==> config.mk <==
export PLATFORM = ihp-sg13g2
export DESIGN_NAME = rr_arbiter8
export DESIGN_NICKNAME = d
export VERILOG_FILES = /design/src/rtl/rr_arb_pkg.sv /design/src/rtl/rr_pick8.sv /design/src/rtl/rr_arbiter8.sv
export SDC_FILE = /design/constraint.sdc
export NUM_CORES = 1
export LEC_CHECK = 0
export BUFFER_PORTS_ARGS = -buffer_cell sg13g2_buf_2
export CAP_MARGIN = 30
export CORE_UTILIZATION = 30
export CTS_CLUSTER_DIAMETER = 200
export DETAILED_ROUTE_END_ITERATION = 10
export SYNTH_ARGS = -nofsm -noshare
export SYNTH_HDL_FRONTEND = slang
export SYNTH_SLANG_ARGS = --single-unit
==> constraint.sdc <==
create_clock -name clk -period 4.3 [get_ports clk]
set_input_delay 0.215 -clock clk [delete_from_list [all_inputs] [get_ports clk]]
set_output_delay 0.215 -clock clk [all_outputs]
set_load 0.03 [all_outputs]
==> src/rtl/rr_arb_pkg.sv <==
// rr_arb_pkg: shared sizes, FSM encoding and timeout default for the 8-way round-robin arbiter
package rr_arb_pkg;
  localparam int NREQ = 8;
  localparam int IDX_W = 3;
  localparam int TIMEOUT_DEF = 15;
  typedef enum logic {IDLE = 1'b0, GRANT = 1'b1} state_t;
endpackage

==> src/rtl/rr_pick8.sv <==
// rr_pick8: round-robin search, first set req bit after ptr (ptr+1 .. ptr, wrapping); ports req/ptr in, any/idx out
module rr_pick8
  import rr_arb_pkg::*;
(
  input  logic [NREQ-1:0]  req,
  input  logic [IDX_W-1:0] ptr,
  output logic             any,
  output logic [IDX_W-1:0] idx
);
  always_comb begin
    any = |req;
    idx = ptr;
    for (int k = NREQ; k >= 1; k--)
      if (req[ptr + IDX_W'(k)]) idx = ptr + IDX_W'(k);
  end
endmodule

==> src/rtl/rr_arbiter8.sv <==
// rr_arbiter8: 8-way round-robin arbiter (clk, async rst, req[7:0], ack -> en, in[2:0], busy, timeout); RR_TIMEOUT_EN adds forced release after TIMEOUT cycles
module rr_arbiter8
  import rr_arb_pkg::*;
#(
  parameter int TIMEOUT = TIMEOUT_DEF
) (
  input  logic             clk,
  input  logic             rst,
  input  logic [NREQ-1:0]  req,
  input  logic             ack,
  output logic             en,
  output logic [IDX_W-1:0] in,
  output logic             busy,
  output logic             timeout
);
  state_t state, state_nx;
  logic [IDX_W-1:0] ptr, ptr_nx, in_nx, pick_ptr, idx;
  logic [NREQ-1:0] pick_req;
  logic any, expire;
  if (TIMEOUT < 1 || TIMEOUT > 255) begin : g_bad_timeout
    $error("TIMEOUT must be 1..255");
  end
  assign busy = state == GRANT;
  assign en = busy;
  // one picker serves both the idle search and the back-to-back search from the acked index
  assign pick_req = busy ? req & ~(NREQ'(1) << in) : req;
  assign pick_ptr = busy ? in : ptr;
  rr_pick8 u_pick (.req(pick_req), .ptr(pick_ptr), .any(any), .idx(idx));
`ifdef RR_TIMEOUT_EN
  logic [7:0] cnt;
  assign expire = busy && !ack && req[in] && cnt == 8'(TIMEOUT - 1);
  always_ff @(posedge clk or posedge rst)
    if (rst) begin
      cnt <= 8'd0;
      timeout <= 1'b0;
    end else begin
      cnt <= busy && !ack ? cnt + 8'd1 : 8'd0;
      timeout <= expire;
    end
`else
  assign expire = 1'b0;
  assign timeout = 1'b0;
`endif
  always_ff @(posedge clk or posedge rst)
    if (rst) begin
      state <= IDLE;
      ptr <= 3'd7;
      in <= '0;
    end else begin
      state <= state_nx;
      ptr <= ptr_nx;
      in <= in_nx;
    end
  always_comb begin
    state_nx = state;
    ptr_nx = ptr;
    in_nx = in;
    if (!busy) begin
      state_nx = any ? GRANT : IDLE;
      in_nx = any ? idx : in;
    end else if (ack) begin
      ptr_nx = in;
      state_nx = any ? GRANT : IDLE;
      in_nx = any ? idx : in;
    end else if (!req[in]) begin
      state_nx = IDLE;
    end else if (expire) begin
      state_nx = IDLE;
      ptr_nx = in;
    end
  end
endmodule
* Word-level counts from Yosys, hierarchy flattened
Index checks and enable logic that the tools add are counted.
** Storage, ports and cells
- Latch bits :: 0
- Word-level logic and storage cells :: 57
- Memories kept :: 0
- Bits in writable memories :: 0
- Flip-flop bits (word level) :: 7
- Bits in read-only memories :: 0
** Cells by class
- Magnitude comparators :: 8
- Div/mod/pow operators :: 0
- Bitwise gates (word level) :: 2
- Reductions and logical operators :: 2
- $mul :: 0
- Eq/ne operators :: 1
- $add $sub $neg :: 7
- Shift operators :: 1
- Muxes and demuxes :: 33
** Operators with widths (number)
- $mux W3 :: 12
- $lt A3 B4 Y1 const B :: 8
- $bmux W1 S3 :: 8
- $add A3 B3 Y3 const B :: 4
- $mux W1 :: 12
- $and A8 B8 Y8 :: 1
- $mux W8 :: 1
- $not A8 Y8 :: 1
- $reduce_or A8 Y1 :: 1
- $shl A1 B3 Y8 const A :: 1
- $add A3 B2 Y3 const B :: 2
- $add A3 B1 Y3 const B :: 1
- $ne A2 B2 Y1 const B :: 1
- $reduce_and A2 Y1 :: 1

* Depth between registers and ports, before layout
Gate-level depths: netlist of run 1.
- Word-level depth :: 16
- Gate-level depth with buffers :: 11
- Depth with buffers taken out :: 8

* Cells and area by module
A second synthesis of run 1 with hierarchy kept.
** Second synthesis, totals
- Cells, all modules :: 167
- Area total of the unflattened synthesis :: 2315.1 µm²
** By module, submodules not included
- rr_pick8 :: area each 1429.6 µm², seq. area each 0.0 µm², instances 1, cells each 104
- rr_arbiter8 :: area each 885.4 µm², seq. area each 342.9 µm², instances 1, cells each 63

* Worst setup path before layout of run 1
Ideal clock, no wire load.
- Path type :: reg2reg
- Start :: register state, in the netlist busy
- End :: register in[1]
- Required time :: 4.175 ns
- Arrival :: 1.486 ns
- Cell stages (with the launch flop) :: 11
- Path slack :: 2.689 ns
- Path through :: dfrbpq_1 > buf_16 > nand2_1 > nand2_1 > buf_4 > mux4_1 > mux2_1 > mux2_1 > nor4_2 > or4_1 > nand3_1
** On the way
- Cells in the longest elaborated chain, start to end :: 14
- Elaborated cells on any way between the ends :: 35
- Classes of those cells :: add/sub (7); eq/ne (1); mux (26); reduce/logical (1)
** RTL lines
- from (decl) :: RTL line rr_arbiter8.sv:16 : state_t state, state_nx;
- from (signal assigned) :: RTL line rr_arbiter8.sv:50 : state <= state_nx;
- $mux W3 :: RTL line rr_arbiter8.sv:27 : assign pick_ptr = busy ? in : ptr;
- $add A3 B3 Y3 :: RTL line rr_pick8.sv:14 : if (req[ptr + IDX_W'(k)]) idx = ptr + IDX_W'(k);
- $bmux W1 S3 :: RTL line rr_pick8.sv:14
- $mux W1 (implied by the code) :: RTL line rr_pick8.sv:14
- $mux W3 (7 in a row) :: RTL line rr_pick8.sv:14
- $mux W3 :: RTL line rr_arbiter8.sv:60, rr_arbiter8.sv:64
- $mux W3 :: RTL line rr_arbiter8.sv:61 : end else if (ack) begin
- $mux W3 :: RTL line rr_arbiter8.sv:58 : if (!busy) begin
- to (signal assigned) :: RTL line rr_arbiter8.sv:52 : in <= in_nx;
- to (decl) :: RTL line rr_arbiter8.sv:12 : output logic [IDX_W-1:0] in,
Several ways; a longest one is shown, not always the timed one. The select of a mux whose other input is x is not followed.
A chain may end at the register's enable or synchronous reset.

* Worst setup path after layout of run 1
- Start :: register in[0]
- End :: register in[1]
** On the way
- Cells in the longest elaborated chain, start to end :: 16
- Elaborated cells on any way between the ends :: 37
- Classes of those cells :: add/sub (7); shift (1); mux (26); bitwise (2); reduce/logical (1)
** RTL lines (RTL line)
- branches (longest 13 deep; another with $add A3 B3 Y3)
- $mux W3 * :: rr_arbiter8.sv:60, rr_arbiter8.sv:64
- $mux W3 :: rr_arbiter8.sv:61
- $mux W3 * :: rr_arbiter8.sv:58
Every way passes the cells marked *. The select of a mux whose other input is x is not followed.

==> results.toml, run 1 <==
[drt]
wl_per_cell_um = 26.7
drc_errors = 0
first_iter_violations = 105
avgViaCountPerCell = 7.13
totalWireLength_mm = 5.21
antenna_violating_nets_post_route = 0
via_count = 1391
drt_pass1_iterations = 4

[logic_synthesis]
synth-warning-count = 1
synth-main-ff-cell = "sg13g2_dfrbpq_1"
netlist_top_cells_area = "sg13g2_dfrbpq_1, sg13g2_mux2_1, sg13g2_mux4_1, sg13g2_o21ai_1, sg13g2_a221oi_1"
synth_largest_area_cell = "sg13g2_dfrbpq_1"
mappedNetlistArea_mm2 = 0.00230
syn-instance-count = 175
synth_sequential_area_ratio = 0.149
post_synth_num_cell_types = 36
netlist.area_leader.share = 0.149
synth_most_common_cell = "sg13g2_o21ai_1"
ys_ff_latch = 7
synthTopCellsByCount = "sg13g2_o21ai_1, sg13g2_mux2_1, sg13g2_nand2_1, sg13g2_nor2_1, sg13g2_a21oi_1"
synthesis.nets = 186
average_footprint_of_a_synthesized_cell_um2 = 13.1

[final_layout]
stdcell_count = 195
final_core_occ = 0.335
syn2layout_area_growth_pct = 5.05
post_route_cells_drive_above_1_share = 0.133
n_antenna_cell = 0
finish.net_count = 207

[clock_tree]
ctsHoldBuffers = 0
numCtsBuffers = 3
post_cts_repair_setup_buffers = 0
cts_resized = 0
cts_tree = "done"
insertion_delay_ns = 0.16
clock_tree.root_cell = "sg13g2_buf_4"
cts-htree-levels = 1
cts.sink_count = 7
cts-root-to-sink-buffers = 2
worst_setup_hold_path_clk_slew_ns = 0.04

[global_routing]
via_count_of_the_first_global_routing_pass = 1433
grt_usage = 0.0480
grt_antenna_before_repair = 0
wire_length_of_the_first_global_routing_pass_mm = 8.59
grt_max_degree = 9
global_route.overflow_total = 0

[sta]
final_max_slew_viol_count = 0
worst_pin_slew_ns = 0.299
final_period_minus_worst_setup_slack_ns = 1.88
timing.final.setup_violations = 0
max-slew-margin-rel = 0.881
timing_hold_violations_final = 0
setup_tns_ns = 0
fin_skew_ns = 0.00327
rsz0062_at_grt = "false"
fanout_violations = 0
holdWs_ns = 0.293
max_freq_mhz = 532
layout_worst_path_cycle_share = 0.437

[power_and_ir_drop]
power.static_leakage_nw = 303
switching_share = 0.459
power_frac_comb = 0.768
power.ir.vdd_worst_mv = 2.23
power.net_switching_mw = 0.405
power.sequential.fraction = 0.185
p_per_area_mw_per_mm2 = 365
power_mw = 0.881
share_clk_of_total_power = 0.047
cellInternalPower_mw = 0.476

[die]
die_width_um = 123
ios = 17
tap-cell-count = 0
row_count = 22
floorplan.die_area_mm2 = 0.0150
initial_utilization = 0.318
floorplan.core_area_mm2 = 0.00722
die_height_um = 123

[flow_run]
max_cap_viol_count = 0

[placement]
io_buffer_count = 15
dpl.cell_count = 191
finalWeightedCongestion = 0.516
post-dp-hpwl_mm = 4.17

[setup_path]
criticalPathCategory = "reg -> reg"
worst_setup_path_end_kind = "flop"
worstPathArrival_ns = 1.92
worst-endpoint-required_ns = 4.34
r2r_slack_ns = 2.42
critical_path.max_fanout = 8
start_kind = "flop"

[outcome]
run_status = "complete, no violations"

[hold_path]
worst_hold_path_type = "in -> reg"
## critical path: stages, from the launching register on
cell and delay [ns]:
sg13g2_dfrbpq_1 0.27, sg13g2_buf_1 0.20, sg13g2_and2_1 0.16, sg13g2_a21oi_1 0.11, sg13g2_a221oi_1 0.30, sg13g2_a22oi_1 0.21
sg13g2_nor4_1 0.21, sg13g2_nor4_2 0.08, sg13g2_or4_1 0.19, sg13g2_nand3_1 0.04
## power by group through the flow
stage,logic (mW),registers [mW],clock network (mW)
finish,0.677,0.163,0.0415
global route,0.739,0.169,0.0459
CTS,0.666,0.164,0.0425
detailed placement,0.663,0.165,0
global placement,0.665,0.164,0
floorplan,0.560,0.168,0
## routing by layer
layer | track usage | vias up | wire length [um]
Metal1 | - | 693 | -
Metal2 | 0.115 | 652 | 2530
Metal3 | 0.0811 | 46 | 2480
Metal4 | 0 | 0 | 206
Metal5 | 0 | - | 0
## final cells by class
cell class / instances / area, um2
inverter: 9 / 49.0
timing repair buffer: 28 / 230
multi-input combinational: 146 / 1740
clock inverter: 1 / 5.44
fill: 518 / 4810
clock buffer: 3 / 43.5
sequential: 7 / 343
tie: 1 / 7.26
## cells in the final DEF, fill, tap and decap left out, drive strengths merged
cell / instances
inv: 10
nand3: 3
o21ai: 18
nand2b: 3
or4: 2
nor4: 5
xnor2: 2
tielo: 1
nand4: 1
mux2: 16
nor3: 2
and2: 8
a22oi: 8
nor2: 16
and4: 1
nand2: 16
or2: 2
nand3b: 1
a21o: 7
or3: 2
buf: 31
mux4: 5
dfrbpq: 7
nor2b: 5
a21oi: 13
and3: 2
a221oi: 8
## path summary, 6_finish.rpt
path                                     from                 end  depth (start not counted)
max                         in[0]$_DFFE_PP0P_   in[1]$_DFFE_PP0P_                          9
min                                       ack      busy$_DFF_PP0_                          3
max reg2reg                 in[0]$_DFFE_PP0P_   in[1]$_DFFE_PP0P_                          9
min reg2reg                ptr[2]$_DFFE_PP1P_  ptr[2]$_DFFE_PP1P_                          2
max in group asynchronous                 rst   in[1]$_DFFE_PP0P_                          2
min in group asynchronous                 rst  ptr[2]$_DFFE_PP1P_                          2
## stage by stage
step	instance area, um2	worst slack [ns]
final	2420	2.42
after global routing	2420	2.28
after CTS	2420	2.46
after detailed placement	2370	2.47
after global placement	2370	2.45
after floorplan	2300	2.69
## sequential cells by signal, summed over array words and instances (netlist names)
signal,flops
in,3
busy,1
ptr,3
## cells by family (layout without fill, tap and decap cells)
family / count (synthesis) / count (layout) / share of synthesized area
muxes: 21 / 21 / 0.209
DFF: 7 / 7 / 0.149
AOI/OAI and AO/OA: 54 / 54 / 0.251
buffers and inverters: 21 / 41 / 0.0923
xor gates and xnor gates: 2 / 2 / 0.0126
other: 1 / 1 / 0.00315
and+or+nand+nor: 69 / 69 / 0.282
No activity file was read; power rests on OpenSTA's default activity.
==> inputs of run 2 (changes only) <==
- clock period: 4.3 -> 1.83 ns (I/O delays scaled with it)
==> run 2 against run 1 <==
Clock skew fell by 0.0015 ns. Total power increased by 140%. Largest power group unchanged. Register-to-register slack lost 2.3 ns. Setup slack got worse by 2.3 ns.
==> results.toml, run 2 (same netlist as run 1, synthesis figures left out) <==
[drt]
wl_per_cell_um = 27.2
antenna_violating_nets_post_route = 0
wl_metal2_mm = 2.78
drt_pass1_iterations = 4
first_iter_violations = 90
avgViaCountPerCell = 6.92
via_count = 1405
drc_errors = 0
totalWireLength_mm = 5.53
detailroute.wirelength.metal4_um = 168
dr_wl_metal3_mm = 2.58

[placement]
dpl-instance-area_mm2 = 0.00242
finalWeightedCongestion = 0.510
post-dp-hpwl_mm = 4.41
io_buffer_count = 15
dpl.cell_count = 197
dp_slack_ns = 0.128

[final_layout]
finish.net_count = 215
final_core_occ = 0.345
nFillCells = 496
fin_area_mm2 = 0.00249
n_antenna_cell = 0
most_common_cell_after_layout_fill_and_taps_aside = "sg13g2_buf_2"
syn2layout_area_growth_pct = 8.36
stdcell_count = 203
final_cell_mix = "sg13g2_buf_2, sg13g2_o21ai_1, sg13g2_buf_1, sg13g2_mux2_1"
post_route_cells_drive_above_1_share = 0.153

[setup_path]
worst_setup_path_end_kind = "flop"
path_buf_inv = 1
cp_top_family = "simple AND/OR/NAND/NOR gates"
critical_path.max_fanout = 5
worstPathCellList = "buf_1 -> and2_1 -> a21oi_1 -> a221oi_1 -> a22oi_1 -> nor4_1 -> nor4_2 -> or4_1 -> nand3_1"
cpPeakStageDelay_ns = 0.25
start_kind = "flop"
worstPathArrival_ns = 1.72
worst-endpoint-required_ns = 1.88
critPathSlowestCell = "sg13g2_a221oi_1"
criticalPathCategory = "reg -> reg"

[power_and_ir_drop]
power.static_leakage_nw = 304
power_mw = 2.13
power.ir.vdd_worst_mv = 8.18
p_per_area_mw_per_mm2 = 856

[hold_path]
worst_hold_path_type = "in -> reg"

[sta]
holdWs_ns = 0.176
fin_skew_ns = 0.00180
max-slew-margin-rel = 0.903
layout_worst_path_cycle_share = 0.915
setup_tns_ns = 0
fanout_violations = 0
final_max_slew_viol_count = 0
rsz0062_at_grt = "false"
timing.final.setup_violations = 0
timing_hold_violations_final = 0
final_period_minus_worst_setup_slack_ns = 1.67
post-route-worst-setup-slack_ns = 0.156
max_freq_mhz = 597
worst_pin_slew_ns = 0.244

[die]
row_count = 22
die_width_um = 123
floorplan.core_area_mm2 = 0.00722
tap-cell-count = 0
die_height_um = 123
ios = 17
floorplan.die_area_mm2 = 0.0150
initial_utilization = 0.318

[global_routing]
grt_usage = 0.0499
wire_length_of_the_first_global_routing_pass_mm = 8.83
grt_max_degree = 9
grt_antenna_before_repair = 0
via_count_of_the_first_global_routing_pass = 1373
global_route.overflow_total = 0

[clock_tree]
cts-root-to-sink-buffers = 2
insertion_delay_ns = 0.16
cts.sink_count = 7
cts-htree-levels = 1
clock_tree.root_cell = "sg13g2_buf_4"
numCtsBuffers = 3
ctsHoldBuffers = 0
worst_setup_hold_path_clk_slew_ns = 0.03
cts_tree = "done"

[flow_run]
max_cap_viol_count = 0

[outcome]
run_status = "complete, no violations"
run 2: cell count changes in the layout (fill, tap and decap cells not counted):
cell,change
sg13g2_nor4_1,-1
sg13g2_nor4_2,+1
sg13g2_buf_2,+4
sg13g2_buf_1,+4
run 2: tightest hold or removal path, cell delays in order:
cell and delay, ns:
sg13g2_buf_2 0.06, sg13g2_nor2b_1 0.05, sg13g2_a21o_1 0.11
run 2: path summary, 6_finish.rpt:
path	start	end	slack, ns	cells past startpoint
min in group asynchronous	rst	ptr[2]$_DFFE_PP1P_	0.29	2
hold reg to reg	ptr[2]$_DFFE_PP1P_	ptr[2]$_DFFE_PP1P_	0.29	2
setup reg to reg	busy$_DFF_PP0_	in[1]$_DFFE_PP0P_	0.16	9
hold / removal	ack	busy$_DFF_PP0_	0.18	3
max in group asynchronous	rst	in[1]$_DFFE_PP0P_	1.52	2
setup / recovery	busy$_DFF_PP0_	in[1]$_DFFE_PP0P_	0.16	9
run 2: what timing repair did:
action	in CTS	in global routing
gates resized for setup	0	2
endpoints found under the setup margin	0	2
setup buffers	0	2
run 2: report_power, final:
part           switching (mW)  internal (mW)
Clock                  0.0368         0.0615
Combinational           0.889          0.774
Sequential             0.0550          0.316
Total                   0.981           1.15
run 2: area by class of cell:
cell class	count	area (um2)	share of cell area
multi-input cells	146	1750	0.702
flip-flops and latches	7	343	0.138
repair buffers	36	296	0.119
inverters	9	49.0	0.0197
clock buffers	3	43.5	0.0175
tie cells	1	7.26	0.00291
clock inverters	1	5.44	0.00218
run 2: routing by layer:
layer,global-route usage,vias up,share of wire
Metal1,-,720,-
Metal2,0.125,649,0.50
Metal3,0.0793,36,0.47
Metal4,0.00123,0,0.030
Metal5,0,-,0
==> inputs of run 3 (changes only) <==
- CTS_BUF_LIST: unset -> sg13g2_buf_8
==> run 3 against run 2 <==
Clock skew is 0.00056 ns lower. Critical path depth stayed put. Routed wire length is 0.13% higher. Sequential power hardly changed. Die area stayed put. Total power is 3.2% higher. Fmax is 0.15% lower. Clock power is 68% higher. Combinational power hardly changed. Critical endpoint unchanged.
==> results.toml, run 3 (same netlist as run 1, synthesis figures left out) <==
[sta]
setup_tns_ns = 0
post-route-worst-setup-slack_ns = 0.153
fin_skew_ns = 0.00124
timing_hold_violations_final = 0
rsz0062_at_grt = "false"
fanout_violations = 0
holdWs_ns = 0.220
timing.final.setup_violations = 0
layout_worst_path_cycle_share = 0.916
worst_pin_slew_ns = 0.245
final_max_slew_viol_count = 0
final_period_minus_worst_setup_slack_ns = 1.68
max_freq_mhz = 596
max-slew-margin-rel = 0.902

[power_and_ir_drop]
p_per_area_mw_per_mm2 = 874
power.static_leakage_nw = 303
power_mw = 2.20
power.ir.vdd_worst_mv = 8.18

[global_routing]
grt_antenna_before_repair = 0
via_count_of_the_first_global_routing_pass = 1372
wire_length_of_the_first_global_routing_pass_mm = 8.83
global_route.overflow_total = 0
grt_max_degree = 9
grt_usage = 0.0499

[drt]
drt_pass1_iterations = 4
wl_metal2_mm = 2.80
antenna_violating_nets_post_route = 0
wl_per_cell_um = 27.3
dr_wl_metal3_mm = 2.54
drc_errors = 0
avgViaCountPerCell = 6.90
via_count = 1400
detailroute.wirelength.metal4_um = 192
first_iter_violations = 100
totalWireLength_mm = 5.54

[clock_tree]
cts_tree = "done"
cts.sink_count = 7
cts-root-to-sink-buffers = 2
numCtsBuffers = 3
cts-htree-levels = 1
clock_tree.root_cell = "sg13g2_buf_8"
insertion_delay_ns = 0.12
worst_setup_hold_path_clk_slew_ns = 0.02

[setup_path]
critical_path.max_fanout = 5
worst-endpoint-required_ns = 1.83
r2r_slack_ns = 0.15
worstPathArrival_ns = 1.68
worst_r2r_endpoint = "in[1]$_DFFE_PP0P_"
start_kind = "flop"
worst_setup_path_end_kind = "flop"
critical_path.reg2reg.startpoint = "busy$_DFF_PP0_"
reg2regPathDepth = 9
criticalPathCategory = "reg -> reg"

[placement]
finalWeightedCongestion = 0.510
dpl.cell_count = 197
post-dp-hpwl_mm = 4.41
io_buffer_count = 15
dpl-instance-area_mm2 = 0.00242
dp_slack_ns = 0.128

[hold_path]
worst_hold_path_type = "in -> reg"
min_to = "busy$_DFF_PP0_"
timing.hold.worst.start = "ack"
min_delay_path_depth = 3

[final_layout]
seqCellArea_um2 = 343
n_antenna_cell = 0
final_core_occ = 0.349
fin_area_mm2 = 0.00252
finish.net_count = 215
most_common_cell_after_layout_fill_and_taps_aside = "sg13g2_buf_2"
post_route_cells_drive_above_1_share = 0.153
stdcell_count = 203
final_cell_mix = "sg13g2_buf_2, sg13g2_o21ai_1, sg13g2_buf_1, sg13g2_mux2_1"
syn2layout_area_growth_pct = 9.54
multiInputGateArea_mm2 = 0.00175
nFillCells = 494

[die]
ios = 17
tap-cell-count = 0
floorplan.die_area_mm2 = 0.0150
floorplan.core_area_mm2 = 0.00722
die_width_um = 123
die_height_um = 123
row_count = 22
initial_utilization = 0.318

[flow_run]
max_cap_viol_count = 0

[outcome]
run_status = "complete, no violations"
run 3: changes by cell type in the layout (fill, tap and decap cells not counted):
cell and delta:
sg13g2_buf_4 -3, sg13g2_buf_8 +3
run 3: critical path, stage by stage (launching register included):
cell and delay (ns):
sg13g2_dfrbpq_1 0.19, sg13g2_buf_1 0.14, sg13g2_and2_1 0.15, sg13g2_a21oi_1 0.11, sg13g2_a221oi_1 0.25, sg13g2_a22oi_1 0.20
sg13g2_nor4_1 0.21, sg13g2_nor4_2 0.07, sg13g2_or4_1 0.19, sg13g2_nand3_1 0.04
run 3: timing repair:
action | CTS | global route
setup buffers | 0 | 2
setup endpoints to repair | 0 | 2
endpoints found under the hold margin | 0 | 0
gates resized for setup | 0 | 2
hold buffers | 0 | 0
run 3: area by class of cell:
| type | count | area share |
|---|---|---|
| Multi-Input combinational cell | 146 | 0.694 |
| Sequential cell | 7 | 0.136 |
| Timing Repair Buffer | 36 | 0.117 |
| Clock buffer | 3 | 0.0281 |
| Inverter | 9 | 0.0194 |
| Tie cell | 1 | 0.00288 |
| Clock inverter | 1 | 0.00216 |
run 3: metal layers:
layer,up-vias,part of all wire,track usage
Metal1,722,-,-
Metal2,640,0.51,0.125
Metal3,38,0.46,0.0793
Metal4,0,0.035,0.00123
Metal5,-,0,0
run 3: how the worst max path moves through the flow:
stage / from / slack, ns / cells past startpoint / endpoint
after CTS: in[0]$_DFFE_PP0P_ / 0.11 / 8 / in[1]$_DFFE_PP0P_
after global placement: in[0]$_DFFE_PP0P_ / 0.12 / 8 / in[1]$_DFFE_PP0P_
after detailed placement: in[0]$_DFFE_PP0P_ / 0.13 / 8 / in[1]$_DFFE_PP0P_
after global routing: busy$_DFF_PP0_ / 0.007 / 9 / in[1]$_DFFE_PP0P_
after floorplan: busy$_DFF_PP0_ / 0.22 / 10 / in[1]$_DFFE_PP0P_
final: busy$_DFF_PP0_ / 0.15 / 9 / in[1]$_DFFE_PP0P_
run 3: power by group:
group	switching, mW	internal [mW]
Sequential	0.0550	0.317
Clock	0.0442	0.122
Combinational	0.890	0.774
